### src/rtl/mem_ctrl_pkg.sv
// Shared definitions for the block memory controllers: FSM states and the
// beat/offset geometry of a 128-bit cache block carried as four 32-bit words.
package mem_ctrl_pkg;

    typedef enum logic [1:0] {
        IDLE = 2'd0,
        WAIT = 2'd1,
        XFER = 2'd2,
        DONE = 2'd3
    } state_t;

    localparam int BEATS     = 4;
    localparam int BEAT_W    = 2;
    localparam int BYTE_W    = 2;
    localparam int OFF_W     = BEAT_W + BYTE_W;
    localparam int LAT_W     = 4;
    localparam logic [BEAT_W-1:0] LAST_BEAT = BEAT_W'(BEATS - 1);

    // Byte offset of a beat inside its block; the block base never carries into it.
    function automatic logic [OFF_W-1:0] beat_offset(input logic [BEAT_W-1:0] beat);
        return {beat, {BYTE_W{1'b0}}};
    endfunction

endpackage

### src/rtl/block_refill_ctrl.sv
// Moves one cache block between the cache and a word-wide data memory:
// refill reads gather BEATS words, write-backs scatter them, after a fixed wait.
module block_refill_ctrl
    import mem_ctrl_pkg::*;
#(
    parameter int WA        = 32,
    parameter int WD        = 32,
    parameter int BLOCKSIZE = 128,
    parameter int LATENCY   = 4
) (
    input  logic                 clk,
    input  logic                 rst,
    input  logic                 req_valid,
    input  logic                 req_write,
    input  logic [WA-1:0]        req_addr,
    input  logic [BLOCKSIZE-1:0] req_wdata,
    output logic                 req_ready,
    output logic                 resp_valid,
    output logic [BLOCKSIZE-1:0] resp_rdata,
    output logic                 busy,
    output logic [WA-1:0]        ram_addr,
    output logic                 ram_we,
    output logic [WD-1:0]        ram_wdata,
    input  logic [WD-1:0]        ram_rdata
);

    localparam logic [LAT_W-1:0] LAT_LOAD = (LATENCY == 0) ? LAT_W'(0) : LAT_W'(LATENCY - 1);

    state_t                r_state;
    logic [LAT_W-1:0]      r_wait_cnt;
    logic [BEAT_W-1:0]     r_beat;
    logic                  r_write;
    logic [WA-1:0]         r_base;
    logic [BLOCKSIZE-1:0]  r_wdata;
    logic [BLOCKSIZE-1:0]  r_rdata;
    logic                  r_resp_valid;
    logic                  r_ram_we;
    logic [WA-1:0]         r_ram_addr;
    logic [WD-1:0]         r_ram_wdata;

    logic [WA-1:0]         w_req_base;
    logic [BEAT_W-1:0]     w_beat_next;
    logic [WD-1:0]         w_words [BEATS];
    logic                  w_unused_addr;

    assign w_req_base    = {req_addr[WA-1:OFF_W], {OFF_W{1'b0}}};
    assign w_beat_next   = r_beat + BEAT_W'(1);
    assign w_unused_addr = ^req_addr[OFF_W-1:0];

    for (genvar gi = 0; gi < BEATS; gi++) begin : g_word
        assign w_words[gi] = r_wdata[gi*WD +: WD];
    end

    // RAM-side signals are registered so each beat's address/data/we line up
    // with the XFER cycle they belong to.
    always_ff @(posedge clk) begin
        if (rst) begin
            r_state      <= IDLE;
            r_wait_cnt   <= '0;
            r_beat       <= '0;
            r_write      <= 1'b0;
            r_base       <= '0;
            r_wdata      <= '0;
            r_rdata      <= '0;
            r_resp_valid <= 1'b0;
            r_ram_we     <= 1'b0;
            r_ram_addr   <= '0;
            r_ram_wdata  <= '0;
        end else begin
            r_resp_valid <= 1'b0;
            case (r_state)
                IDLE: begin
                    if (req_valid) begin
                        r_base     <= w_req_base;
                        r_write    <= req_write;
                        r_wdata    <= req_wdata;
                        r_ram_addr <= w_req_base;
                        r_beat     <= '0;
                        if (LATENCY == 0) begin
                            r_state     <= XFER;
                            r_ram_we    <= req_write;
                            r_ram_wdata <= req_wdata[WD-1:0];
                        end else begin
                            r_state    <= WAIT;
                            r_wait_cnt <= LAT_LOAD;
                        end
                    end
                end
                WAIT: begin
                    if (r_wait_cnt == '0) begin
                        r_state     <= XFER;
                        r_ram_we    <= r_write;
                        r_ram_wdata <= w_words[0];
                    end else begin
                        r_wait_cnt <= r_wait_cnt - LAT_W'(1);
                    end
                end
                XFER: begin
                    if (!r_write) begin
                        r_rdata[int'(r_beat)*WD +: WD] <= ram_rdata;
                    end
                    if (r_beat == LAST_BEAT) begin
                        r_state      <= DONE;
                        r_beat       <= '0;
                        r_ram_we     <= 1'b0;
                        r_ram_addr   <= r_base;
                        r_resp_valid <= 1'b1;
                    end else begin
                        r_beat      <= w_beat_next;
                        r_ram_addr  <= {r_base[WA-1:OFF_W], beat_offset(w_beat_next)};
                        r_ram_wdata <= w_words[w_beat_next];
                    end
                end
                DONE: begin
                    r_state <= IDLE;
                end
                default: begin
                    r_state <= IDLE;
                end
            endcase
        end
    end

    assign req_ready  = (r_state == IDLE);
    assign busy       = (r_state != IDLE);
    assign resp_valid = r_resp_valid;
    assign resp_rdata = r_rdata;
    assign ram_addr   = r_ram_addr;
    assign ram_we     = r_ram_we;
    assign ram_wdata  = r_ram_wdata;

endmodule

### config.mk
export PLATFORM = ihp-sg13g2
export DESIGN_NAME = block_refill_ctrl
export DESIGN_NICKNAME = d
export VERILOG_FILES = /design/src/rtl/mem_ctrl_pkg.sv /design/src/rtl/block_refill_ctrl.sv
export SDC_FILE = /design/constraint.sdc
export NUM_CORES = 1
export LEC_CHECK = 0
export BUFFER_PORTS_ARGS = -buffer_cell sg13g2_buf_2
export CAP_MARGIN = 40
export CELL_PAD_IN_SITES_DETAIL_PLACEMENT = 1
export CELL_PAD_IN_SITES_GLOBAL_PLACEMENT = 1
export CORE_MARGIN = 20
export CORE_UTILIZATION = 39
export CTS_CLUSTER_DIAMETER = 200
export CTS_CLUSTER_SIZE = 6
export DETAILED_ROUTE_END_ITERATION = 10
export PLACE_DENSITY = 0.79
export SLEW_MARGIN = 10
export SYNTH_ARGS = -nofsm -noshare
export SYNTH_HDL_FRONTEND = slang
export SYNTH_SLANG_ARGS = --single-unit
export TNS_END_PERCENT = 1
### constraint.sdc
create_clock -name clk -period 1.1 [get_ports clk]
set_input_delay 0.22 -clock clk [delete_from_list [all_inputs] [get_ports clk]]
set_output_delay 0.22 -clock clk [all_outputs]
set_load 0.01 [all_outputs]
==> results of run 1 <==
==> timing repair <==
action / CTS / global route
pin swaps: 11 / 17
resized for setup: 80 / 89
setup buffers: 7 / 0
setup endpoints to repair: 232 / 326
==> synth_stat cells (all sizes together) <==
| cell type | number | area (µm²) |
|---|---|---|
| or2 | 1 | 9.07 |
| nor4 | 5 | 87.1 |
| nand4 | 4 | 43.5 |
| nor2 | 65 | 483 |
| nand2b | 21 | 196 |
| a21oi | 306 | 3100 |
| nand2 | 576 | 4400 |
| or3 | 1 | 12.7 |
| nor3 | 31 | 296 |
| dfrbpq | 355 | 17400 |
| nor2b | 2 | 25.4 |
| tiehi | 1 | 7.26 |
| and3 | 1 | 12.7 |
| a22oi | 16 | 174 |
| o21ai | 53 | 481 |
| nand3 | 1 | 9.07 |
| inv | 40 | 218 |
| and2 | 2 | 18.1 |
| tielo | 1 | 7.26 |
| a221oi | 35 | 508 |
| mux2 | 61 | 1110 |
| buf | 150 | 1540 |
==> power by group <==
| part | internal, mW | switching (mW) |
|---|---|---|
| Sequential | 18.8 | 0.377 |
| Clock | 10.7 | 4.60 |
| Combinational | 2.19 | 2.35 |
==> logic make-up (layout without fill, tap and decap cells) <==
group,after synthesis,in the layout,share of synthesized area
muxes,61,61,0.0367
and+or+nand+nor,710,710,0.186
DFF,355,355,0.577
other,2,357,0.000482
AOI/OAI and AO/OA,410,410,0.142
buffers and inverters,190,789,0.0583
==> cell type report <==
cell class / count / share of cell area
Sequential cell: 355 / 0.406
Multi-Input combinational cell: 1181 / 0.263
Inverter: 40 / 0.00512
Tie cell: 357 / 0.0604
Timing Repair Buffer: 666 / 0.180
Clock buffer: 81 / 0.0856
Clock inverter: 2 / 0.000381
==> layout by cell type, fill, tap and decap left out, types with 53 or more instances in the layout <==
master,instances
sg13g2_nand2_1,474
sg13g2_buf_2,443
sg13g2_tiehi,355
sg13g2_dfrbpq_1,351
sg13g2_a21oi_1,220
sg13g2_nand2_2,102
sg13g2_buf_16,93
sg13g2_buf_1,89
sg13g2_a21oi_2,86
sg13g2_buf_8,83
sg13g2_nor2_1,61
sg13g2_mux2_1,61
sg13g2_o21ai_1,53
==> critical path, delay by kind of cell (launching register included) <==
kind                   cells  cell delay (ns)
flip-flops                 1             0.20
AND/OR/NAND/NOR            3             0.30
AO/OA/AOI/OAI              1             0.06
buffers and inverters      6             0.46
==> metal layers <==
metal | vias to the layer above | share of wire | track usage
Metal5 | - | 0 | 0
Metal4 | 0 | 0.022 | 0.00117
Metal3 | 228 | 0.43 | 0.164
Metal2 | 6970 | 0.55 | 0.270
Metal1 | 7587 | - | -
==> how the worst max path moves through the flow <==
stage / cells past startpoint / to / startpoint
final: 10 / r_wdata[101]$_SDFFE_PP0P_ / r_state[0]$_SDFFE_PP0P_
after global routing: 7 / ram_wdata[28]$_SDFFE_PP0P_ / r_state[0]$_SDFFE_PP0P_
after CTS: 5 / busy / r_state[0]$_SDFFE_PP0P_
after detailed placement: 10 / r_wdata[105]$_SDFFE_PP0P_ / r_state[0]$_SDFFE_PP0P_
after global placement: 6 / ram_wdata[23]$_SDFFE_PP0P_ / r_state[1]$_SDFFE_PP0P_
after floorplan: 7 / resp_rdata[10]$_SDFFE_PP0P_ / r_state[0]$_SDFFE_PP0P_
==> through the flow <==
step,setup TNS [ns],power [mW]
CTS,-0.608,38.9
finish,-1.90,39.0
global placement,-2.28,23.2
detailed placement,-18.27,23.4
global route,-13.75,40.1
floorplan,-0.223,21.3
==> registers in the layout, indices dropped and copies added, names as in the netlist <==
| register | flops |
|---|---|
| ram_wdata | 32 |
| ram_we | 1 |
| r_wait_cnt | 4 |
| r_base | 28 |
| resp_valid | 1 |
| ram_addr | 29 |
| r_wdata | 128 |
| r_write | 1 |
| resp_rdata | 128 |
| r_beat | 1 |
| r_state | 2 |
==> implementation parameters, run 1 <==
Parameter                              Value

Outcome
  Run status    finished, violations left
  Violated checks    max-fanout violations, negative setup slack

Global route
  Largest net degree at the start of global routing    17
  Via count of the first global-routing pass    16014
  Wire length of the first global-routing pass    125000 µm
  Number of antenna violations at the first check in global routing    0
  Global-route total usage across every layer    0.106
  Total global routing overflow    0

CTS
  Maximum root-to-sink buffer count    3
  Buffer type at the clock tree root    sg13g2_buf_16
  Number of levels the H-tree was split into    4
  Skew-Pair Late Insertion Delay    0.32 ns
  Clock tree from TritonCTS    built
  Cts-stage hold buffer count    0
  Clk slew on worst S/H paths    0.02 ns
  Number of CTS-inserted buffers    77
  Number of clock sinks    355

Power and ir drop
  Leakage power    2090 nW
  Total power per unit cell area    908 nW/µm²
  Max rail drop VDD    20.6 mV

Drt
  Residual antenna-violating net count after detailed routing    0
  Metal3 Wirelength    36300 µm
  Total number of vias    14785
  Sum of routed wire segments on Metal2    45900 µm
  Drt wl/cell    31.3 µm
  Post-DR vias/cell    5.51
  1st-iter DRT viols    656
  Routed wl Metal4    1820 µm
  Count of unresolved DRC violations after routing    0
  Routed wire length    83900 µm
  First-pass detailed-route iteration total    4

Final layout
  Sequential standard cell area    17400 µm²
  Fraction of layout instances using a drive strength above 1    0.323
  Core Util, Final    0.568
  Number of nets in the finished design    2874
  Total inserted antenna cells    0
  Filler Cells Inserted    4883
  Final instance area    42900 µm²
  Area growth from synthesis to final layout    42.4%
  Multi-input logic area    11300 µm²
  Final cell count without fillers    2682

STA
  Clock skew after layout    0.00745 ns
  Slew at the pin closest to its max-slew limit    0.234 ns
  Unrepaired setup endpoints after global routing    yes
  Number of slew-limit violations in the final report    0
  Final-layout worst hold slack    0.0812 ns
  Setup Viol. Count Final    79
  Part of the cycle the worst path needs    1.06
  Final critical-path setup slack    -0.0606 ns
  Fin crit period    1.16 ns
  Worst slew slack as a fraction of its limit    0.907
  Final Hold Vio Count    0
  Highest attainable clock frequency    862 MHz
  Number of max-fanout violations in the final report    1

Die
  Number of placed I/O pins    392
  Placement row count    72
  Die X-Extent    318 µm
  Vertical die dimension    318 µm
  Die ar.    101000 µm²
  Number of tap cells added at floorplan    0
  CORE AREA    75500 µm²
  Starting Density    0.399

Job
  Max-cap violation count    0

Placed design
  Dpl ws    -0.419 ns
  Routability-driven placement congestion ratio    0.620
  Dpl cell area    38200 µm²
  Port-buffer cells    385
  Cell count after placement    2593
  Final HPWL DP    66600 µm

Setup path
  Kind of end point of the critical path    flop
  Req. time, crit path    1.28 ns
  Arrival time reported for the critical path endpoint    1.34 ns
  CP max-delay cell    sg13g2_dfrbpq_2
  Worst Path Max Fanout    8
  CP cell instances    buf_2 > nor2_2 > and2_2 > buf_16 > buf_16 > buf_16 > buf_16 > buf_16 > nand2_2 > a21oi_2
  Critical path's largest stage delay    0.20 ns
  Worst reg2reg path depth    10
  Reg2reg start    r_state[0]$_SDFFE_PP0P_
  Register-to-register path setup slack    -0.06 ns
  RR Endpoint    r_wdata[101]$_SDFFE_PP0P_
  Setup Crit Path Kind    flop to flop
  Type of origin of the critical path    flop
  Crit-path most repeated cell    sg13g2_buf_16

Synthesis
  Post-synthesis sequential area ratio    0.577
  Number of warnings issued by yosys    1
  Cells after Synth    1728
  Cell Area, Synth    30100 µm²
  Mapped Avg Cell Area    17.4 µm²
  Number of flip-flops and latches in the synthesized netlist    355
  Number of unique standard cell types used by synthesis    32

Worst hold path
  HP Class    primary input to flop
  Destination of the worst hold path    r_wdata[116]$_SDFFE_PP0P_
  Min-Delay Path Depth    3
  Worst Hold Launch    req_wdata[116]
Note: power is estimated with default switching activity, not from simulation.
==> run 2, diff against run 1 <==
--- a/config.mk
+++ b/config.mk
@@ -15,6 +15,7 @@
 export CTS_CLUSTER_SIZE = 6
 export DETAILED_ROUTE_END_ITERATION = 10
 export PLACE_DENSITY = 0.79
+export SETUP_SLACK_MARGIN = 0.02
 export SLEW_MARGIN = 10
 export SYNTH_ARGS = -nofsm -noshare
 export SYNTH_HDL_FRONTEND = slang
==> implementation parameters, run 2 (synthesis gave the netlist of run 1 again) <==
Parameter                              Value

Outcome
  Run status    finished, violations left
  Violated checks    max-fanout violations, negative setup slack

Drt
  Count of unresolved DRC violations after routing    0 (unchanged)
  Total number of vias    14781 (-0.027%)
  Routed wire length    83900 µm (-0.11%)
  Post-DR vias/cell    5.51 (about the same)
  1st-iter DRT viols    633 (-3.5%)
  First-pass detailed-route iteration total    4 (unchanged)
  Residual antenna-violating net count after detailed routing    0 (unchanged)
  Drt wl/cell    31.3 µm (-0.11%)

Worst hold path
  HP Class    primary input to flop
  Min-Delay Path Depth    3 (unchanged)
  Destination of the worst hold path    r_wdata[119]$_SDFFE_PP0P_
  Worst Hold Launch    req_wdata[119]

STA
  Slew at the pin closest to its max-slew limit    0.230 ns (-0.00373 ns)
  Number of slew-limit violations in the final report    0 (unchanged)
  Setup Viol. Count Final    29 (-63%)
  Worst slew slack as a fraction of its limit    0.908 (+0.00149)
  Number of max-fanout violations in the final report    1 (unchanged)
  Unrepaired setup endpoints after global routing    yes
  TNS Setup    -0.378 ns (+1.52 ns)
  Final critical-path setup slack    -0.0493 ns (+0.0113 ns)
  Part of the cycle the worst path needs    1.04 (-0.0103)
  Fin crit period    1.15 ns (-0.0113 ns)
  Clock skew after layout    0.00745 ns (-0.000000190 ns)
  Highest attainable clock frequency    870 MHz (+0.99%)
  Final Hold Vio Count    0 (unchanged)

CTS
  Cts-stage hold buffer count    0 (unchanged)
  Number of clock sinks    355 (unchanged)
  Number of levels the H-tree was split into    4 (unchanged)
  Buffer type at the clock tree root    sg13g2_buf_16
  Clk slew on worst S/H paths    0.02 ns (about the same)
  Number of CTS-inserted buffers    77 (unchanged)
  Clock tree from TritonCTS    built
  Skew-Pair Late Insertion Delay    0.32 ns (about the same)
  Maximum root-to-sink buffer count    3 (unchanged)

Final layout
  Area growth from synthesis to final layout    42.6%
  Final cell count without fillers    2682 (unchanged)
  Leading cell types in the layout, fill and taps excluded    466 x sg13g2_nand2_1, 445 x sg13g2_buf_2, 355 x sg13g2_tiehi
  Fraction of layout instances using a drive strength above 1    0.327 (+0.00410)
  Core Util, Final    0.569 (+0.000673)
  Most common cell after layout, fill and taps aside    sg13g2_nand2_1
  Total inserted antenna cells    0 (unchanged)
  Number of nets in the finished design    2874 (unchanged)

Die
  Die X-Extent    318 µm (unchanged)
  Starting Density    0.399 (unchanged)
  Die ar.    101000 µm² (unchanged)
  Vertical die dimension    318 µm (unchanged)
  Number of placed I/O pins    392 (unchanged)
  CORE AREA    75500 µm² (unchanged)
  Placement row count    72 (unchanged)
  Number of tap cells added at floorplan    0 (unchanged)

Setup path
  Kind of end point of the critical path    flop
  Worst Path Max Fanout    8 (unchanged)
  CP max-delay cell    sg13g2_dfrbpq_2
  Reg2reg start    r_state[0]$_SDFFE_PP0P_
  Number of buffer and inverter stages on the critical path    6 (unchanged)
  Arrival time reported for the critical path endpoint    1.33 ns (about the same)
  Type of origin of the critical path    flop
  Critical path's largest stage delay    0.20 ns (about the same)
  Req. time, crit path    1.28 ns (about the same)
  Worst reg2reg path depth    10 (unchanged)
  CP cell instances    buf_2 > nor2_2 > and2_2 > buf_16 > buf_16 > buf_16 > buf_16 > buf_16 > nand2_2 > a21oi_2
  RR Endpoint    r_wdata[101]$_SDFFE_PP0P_
  Register-to-register path setup slack    -0.05 ns (about the same)
  Crit-path most repeated cell    sg13g2_buf_16
  Setup Crit Path Kind    flop to flop
  Crit path max-delay family    buffers and inverters

Placed design
  Cell count after placement    2593 (unchanged)
  Port-buffer cells    385 (unchanged)
  Final HPWL DP    66600 µm (unchanged)
  Routability-driven placement congestion ratio    0.620 (unchanged)

Global route
  Total global routing overflow    0 (unchanged)
  Largest net degree at the start of global routing    17 (unchanged)
  Global-route total usage across every layer    0.107 (+0.000195)
  Number of antenna violations at the first check in global routing    0 (unchanged)
  Wire length of the first global-routing pass    125000 µm (+0.20%)
  Via count of the first global-routing pass    16043 (+0.18%)

Power and ir drop
  Total power    39.0 mW (about the same)
  Leakage power    2090 nW (about the same)
  Max rail drop VDD    20.6 mV (about the same)
  Total power per unit cell area    907 nW/µm² (-0.11%)

Job
  Max-cap violation count    0 (unchanged)
[run 2: cell count changes in the layout (fill, tap and decap cells not counted)]
cell	delta
sg13g2_nand2_1	-8
sg13g2_nand2_2	+8
sg13g2_buf_4	-3
sg13g2_buf_2	+2
sg13g2_buf_8	+2
sg13g2_a21oi_1	-1
sg13g2_a21oi_2	+1
sg13g2_buf_1	-1
sg13g2_dfrbpq_1	-1
sg13g2_dfrbpq_2	+1
[run 2: layout make-up]
type | count | area (µm²)
Multi-Input combinational cell | 1181 | 11300
Inverter | 40 | 220
Fill cell | 4882 | 32600
Timing Repair Buffer | 666 | 7750
Clock buffer | 81 | 3670
Sequential cell | 355 | 17400
Clock inverter | 2 | 16.3
Tie cell | 357 | 2590
[run 2: repair_timing]
item / CTS / global route
resized for setup: 107 / 73
setup buffers: 7 / 0
pin swaps: 26 / 25
endpoints found under the setup margin: 286 / 339
[run 2: tightest hold or removal path, cell delays in order]
cell and delay, ns:
sg13g2_buf_2 0.06, sg13g2_nand2_1 0.03, sg13g2_a21oi_1 0.05
[run 2: metal layers]
layer   GRT usage  wire length [µm]  up-vias
Metal2      0.271             45900     6959
Metal3      0.165             36300      232
Metal1          -                 -     7590
Metal4    0.00117              1690        0
Metal5          0                 0        -
[run 2: worst max path at each step]
stage | endpoint | cells after the start | slack [ns] | startpoint
3_3_place_gp | ram_wdata[23]$_SDFFE_PP0P_ | 6 | -0.09 | r_state[1]$_SDFFE_PP0P_
2_1_floorplan | resp_rdata[10]$_SDFFE_PP0P_ | 7 | -0.004 | r_state[0]$_SDFFE_PP0P_
4_1_cts | busy | 5 | -0.04 | r_state[0]$_SDFFE_PP0P_
3_5_place_dp | r_wdata[105]$_SDFFE_PP0P_ | 10 | -0.42 | r_state[0]$_SDFFE_PP0P_
6_report | r_wdata[101]$_SDFFE_PP0P_ | 10 | -0.05 | r_state[0]$_SDFFE_PP0P_
5_1_grt | r_wdata[101]$_SDFFE_PP0P_ | 10 | -0.11 | r_state[0]$_SDFFE_PP0P_
[run 2: report_power, final]
part / internal [mW] / switching (mW)
Combinational: 2.21 / 2.35
Clock: 10.7 / 4.58
Sequential: 18.8 / 0.377
Total: 31.7 / 7.31
[run 2: through the flow]
stage | worst slack [ns] | hold slack, ns | instance area (µm²)
4_1_cts | -0.0351 | 0.0270 | 42600
6_report | -0.0493 | 0.0818 | 42900
3_5_place_dp | -0.419 | 0.290 | 38200
5_1_grt | -0.111 | 0.0383 | 42900
3_3_place_gp | -0.0932 | 0.280 | 38200
2_1_floorplan | -0.00411 | 0.277 | 32700
==> run 3, diff against run 2 <==
--- a/config.mk
+++ b/config.mk
@@ -5,6 +5,7 @@
 export SDC_FILE = /design/constraint.sdc
 export NUM_CORES = 1
 export LEC_CHECK = 0
+export ABC_AREA = 1
 export BUFFER_PORTS_ARGS = -buffer_cell sg13g2_buf_2
 export CAP_MARGIN = 40
 export CELL_PAD_IN_SITES_DETAIL_PLACEMENT = 1
@@ -14,7 +15,7 @@
 export CTS_CLUSTER_DIAMETER = 200
 export CTS_CLUSTER_SIZE = 6
 export DETAILED_ROUTE_END_ITERATION = 10
-export PLACE_DENSITY = 0.79
+export PLACE_DENSITY = 0.8
 export SETUP_SLACK_MARGIN = 0.02
 export SLEW_MARGIN = 10
 export SYNTH_ARGS = -nofsm -noshare
==> implementation parameters, run 3 <==
Parameter                              Value

Global route
  Total global routing overflow    0 (unchanged)
  Wire length of the first global-routing pass    125000 µm (+0.44%)
  Number of antenna violations at the first check in global routing    0 (unchanged)
  Global-route total usage across every layer    0.106 (-0.000532)
  Largest net degree at the start of global routing    17 (unchanged)
  Via count of the first global-routing pass    16750 (+4.4%)

Placed design
  Final HPWL DP    66800 µm (+0.41%)
  Port-buffer cells    385 (unchanged)
  Routability-driven placement congestion ratio    0.573 (-7.6%)

Power and ir drop
  Total power    48.5 mW (+25%)
  Logic pwr share    0.225 (+0.108)
  Sw frac    0.241 (+0.0533)
  Clk network pwr share    0.315 (-0.077)
  Sequential cell fraction of total power    0.460 (-0.031)
  Max rail drop VDD    54.5 mV (+160%)
  Total power per unit cell area    1140 nW/µm² (+25%)
  Leakage power    2150 nW (+2.9%)
  Cell-internal power    36.8 mW (+16%)
  Sw Pwr    11.7 mW (+60%)

Setup path
  Setup Crit Path Kind    flop to flop
  Reg2reg start    r_state[1]$_SDFFE_PP0P_
  Crit path max-delay family    buffers and inverters
  Number of buffer and inverter stages on the critical path    4 (-2)
  CP cell instances    nand2_2 > nor2_2 > buf_8 > nand2_2 > buf_8 > buf_16 > buf_4 > o21ai_1 > a21oi_1
  Crit. path cell count    9 (-1)
  Register-to-register path setup slack    -0.03 ns (+0.02 ns)
  Worst Path Max Fanout    8 (unchanged)
  Critical path capture point    resp_rdata[65]$_SDFFE_PP0P_
  Req. time, crit path    1.29 ns (about the same)
  Type of origin of the critical path    flop
  Kind of end point of the critical path    flop
  Arrival time reported for the critical path endpoint    1.32 ns (about the same)
  Critical path's largest stage delay    0.20 ns (about the same)
  Launching element of the worst setup path    r_state[1]$_SDFFE_PP0P_
  Worst reg2reg path depth    9 (-1)
  RR Endpoint    resp_rdata[65]$_SDFFE_PP0P_
  CP max-delay cell    sg13g2_dfrbpq_2

STA
  Number of max-fanout violations in the final report    1 (unchanged)
  Final Hold Vio Count    0 (unchanged)
  Setup Viol. Count Final    21 (-28%)
  Highest attainable clock frequency    885 MHz (+1.7%)
  Number of slew-limit violations in the final report    0 (unchanged)
  Final critical-path setup slack    -0.0301 ns (+0.0192 ns)
  Unrepaired setup endpoints after global routing    yes
  Slew at the pin closest to its max-slew limit    0.194 ns (-0.0364 ns)
  Part of the cycle the worst path needs    1.03 (-0.0174)
  Fin crit period    1.13 ns (-0.0192 ns)
  Final-layout worst hold slack    0.114 ns (+0.0321 ns)
  Worst slew slack as a fraction of its limit    0.923 (+0.0145)
  Clock skew after layout    0.00716 ns (-0.000284 ns)

CTS
  Buffer type at the clock tree root    sg13g2_buf_16
  Clock tree from TritonCTS    built
  Number of levels the H-tree was split into    4 (unchanged)
  Maximum root-to-sink buffer count    3 (unchanged)
  Clk slew on worst S/H paths    0.02 ns (about the same)
  Number of CTS-inserted buffers    77 (unchanged)
  Skew-Pair Late Insertion Delay    0.31 ns (about the same)
  Cts-stage hold buffer count    0 (unchanged)
  Number of clock sinks    355 (unchanged)

Synthesis
  Post-synthesis sequential area ratio    0.569 (-0.00813)
  Portion of synthesized cell area occupied by the leading cell type    0.569 (-0.00813)
  Cells after Synth    1923 (+11%)
  Number of unique standard cell types used by synthesis    24 (-25%)
  Mapped Avg Cell Area    15.9 µm² (-8.9%)
  Number of warnings issued by yosys    1 (unchanged)
  Most common cell in the netlist    sg13g2_dfrbpq_1
  Largest cells by area after synthesis    sg13g2_dfrbpq_1 57%, sg13g2_a21oi_1 10%, sg13g2_o21ai_1 9.3%
  Largest area contributor in the netlist    sg13g2_dfrbpq_1
  Cell Area, Synth    30600 µm² (+1.4%)
  Number of flip-flops and latches in the synthesized netlist    355 (unchanged)
  Top FF cell, synth    sg13g2_dfrbpq_1
  Commonest cells in the synthesized netlist    355 x sg13g2_dfrbpq_1, 349 x sg13g2_a21oi_1, 323 x sg13g2_inv_1

Final layout
  Number of nets in the finished design    3087 (+7.4%)
  Most common cell after layout, fill and taps aside    sg13g2_buf_2
  Leading cell types in the layout, fill and taps excluded    465 x sg13g2_buf_2, 355 x sg13g2_tiehi, 351 x sg13g2_dfrbpq_1
  Area growth from synthesis to final layout    39.6%
  Total inserted antenna cells    0 (unchanged)
  Multi-input logic area    9710 µm² (-14%)
  Sequential standard cell area    17400 µm² (about the same)
  Fraction of layout instances using a drive strength above 1    0.264 (-0.0638)
  Filler Cells Inserted    5246 (+7.5%)

Drt
  Total number of vias    15535 (+5.1%)
  Drt wl/cell    29.2 µm (-6.5%)
  Post-DR vias/cell    5.37 (-2.6%)
  First-pass detailed-route iteration total    4 (unchanged)
  1st-iter DRT viols    664 (+4.9%)
  Routed wl Metal4    1910 µm (+13%)
  Residual antenna-violating net count after detailed routing    0 (unchanged)
  Metal3 Wirelength    33900 µm (-6.4%)
  Count of unresolved DRC violations after routing    0 (unchanged)
  Routed wire length    84600 µm (+0.92%)
  Sum of routed wire segments on Metal2    48800 µm (+6.2%)

Die
  Die X-Extent    320 µm (+0.62%)
  Number of tap cells added at floorplan    0 (unchanged)
  Die ar.    102000 µm² (+1.2%)
  CORE AREA    77100 µm² (+2.1%)
  Number of placed I/O pins    392 (unchanged)
  Vertical die dimension    320 µm (+0.62%)
  Starting Density    0.396 (-0.00259)
  Placement row count    73 (+1.4%)

Job
  Max-cap violation count    0 (unchanged)

Outcome
  Run status    finished, violations left
  Violated checks    max-fanout violations, negative setup slack

Worst hold path
  Min-Delay Path Depth    3 (unchanged)
  HP Class    primary input to flop
## run 3: cell type report
| cell class | count | share of cell area |
|---|---|---|
| Timing Repair Buffer | 685 | 0.175 |
| Sequential cell | 355 | 0.408 |
| Clock inverter | 2 | 0.000383 |
| Inverter | 328 | 0.0425 |
| Multi-Input combinational cell | 1087 | 0.228 |
| Clock buffer | 81 | 0.0861 |
| Tie cell | 357 | 0.0607 |
## run 3: worst reg2reg max path, stage by stage (launching register included)
cell             delay [ns]
sg13g2_dfrbpq_2        0.20
sg13g2_nand2_2         0.08
sg13g2_nor2_2          0.08
sg13g2_buf_8           0.10
sg13g2_nand2_2         0.10
sg13g2_buf_8           0.11
sg13g2_buf_16          0.08
sg13g2_buf_4           0.10
sg13g2_o21ai_1         0.11
sg13g2_a21oi_1         0.05
## run 3: worst min path at each step
stage / startpoint / end / slack, ns
after floorplan: r_wait_cnt[3]$_SDFFE_PP0P_ / r_wait_cnt[3]$_SDFFE_PP0P_ / 0.25
after global placement: r_wait_cnt[3]$_SDFFE_PP0P_ / r_wait_cnt[3]$_SDFFE_PP0P_ / 0.27
after detailed placement: resp_rdata[12]$_SDFFE_PP0P_ / resp_rdata[12]$_SDFFE_PP0P_ / 0.28
after CTS: req_wdata[17] / r_wdata[17]$_SDFFE_PP0P_ / 0.05
after global routing: req_wdata[122] / r_wdata[122]$_SDFFE_PP0P_ / 0.06
final: req_wdata[117] / r_wdata[117]$_SDFFE_PP0P_ / 0.11
## run 3: timing repair
item,CTS,global route
setup buffers,0,3
pin swaps,4,10
endpoints found under the setup margin,188,265
resized for setup,36,61
## run 3: power groups by stage
stage	Clock [mW]	Combinational (mW)	Sequential, mW
6_report	15.3	10.9	22.3
5_1_grt	15.9	12.0	22.5
4_1_cts	15.4	10.6	22.4
3_5_place_dp	0	10.3	22.4
3_3_place_gp	0	9.90	22.4
2_1_floorplan	0	5.67	22.4
## run 3: kinds of logic after synthesis
family                 synth area share
other                          0.000475
flip-flops                        0.569
buffers and inverters             0.115
XOR/XNOR                       0.000475
AND/OR/NAND/NOR                   0.118
AO/OA/AOI/OAI                     0.197
## run 3: metrics by stage
step | cell area (µm²) | std cells | worst slack (ns) | setup TNS (ns) | util
floorplan | 33100 | 2278 | 0.155 | 0 | -
global placement | 38500 | 2807 | -0.0771 | -2.13 | 0.499
detailed placement | 38500 | 2809 | -0.116 | -6.45 | 0.499
CTS | 42400 | 2892 | -0.0579 | -1.17 | 0.549
global route | 42700 | 2895 | -0.122 | -7.75 | 0.553
finish | 42700 | 2895 | -0.0301 | -0.243 | 0.553
## run 3: layer usage
metal	up-vias	share of wire	track usage
Metal4	0	0.023	0.00117
Metal2	7213	0.58	0.283
Metal1	8087	-	-
Metal5	-	0	0
Metal3	235	0.40	0.154
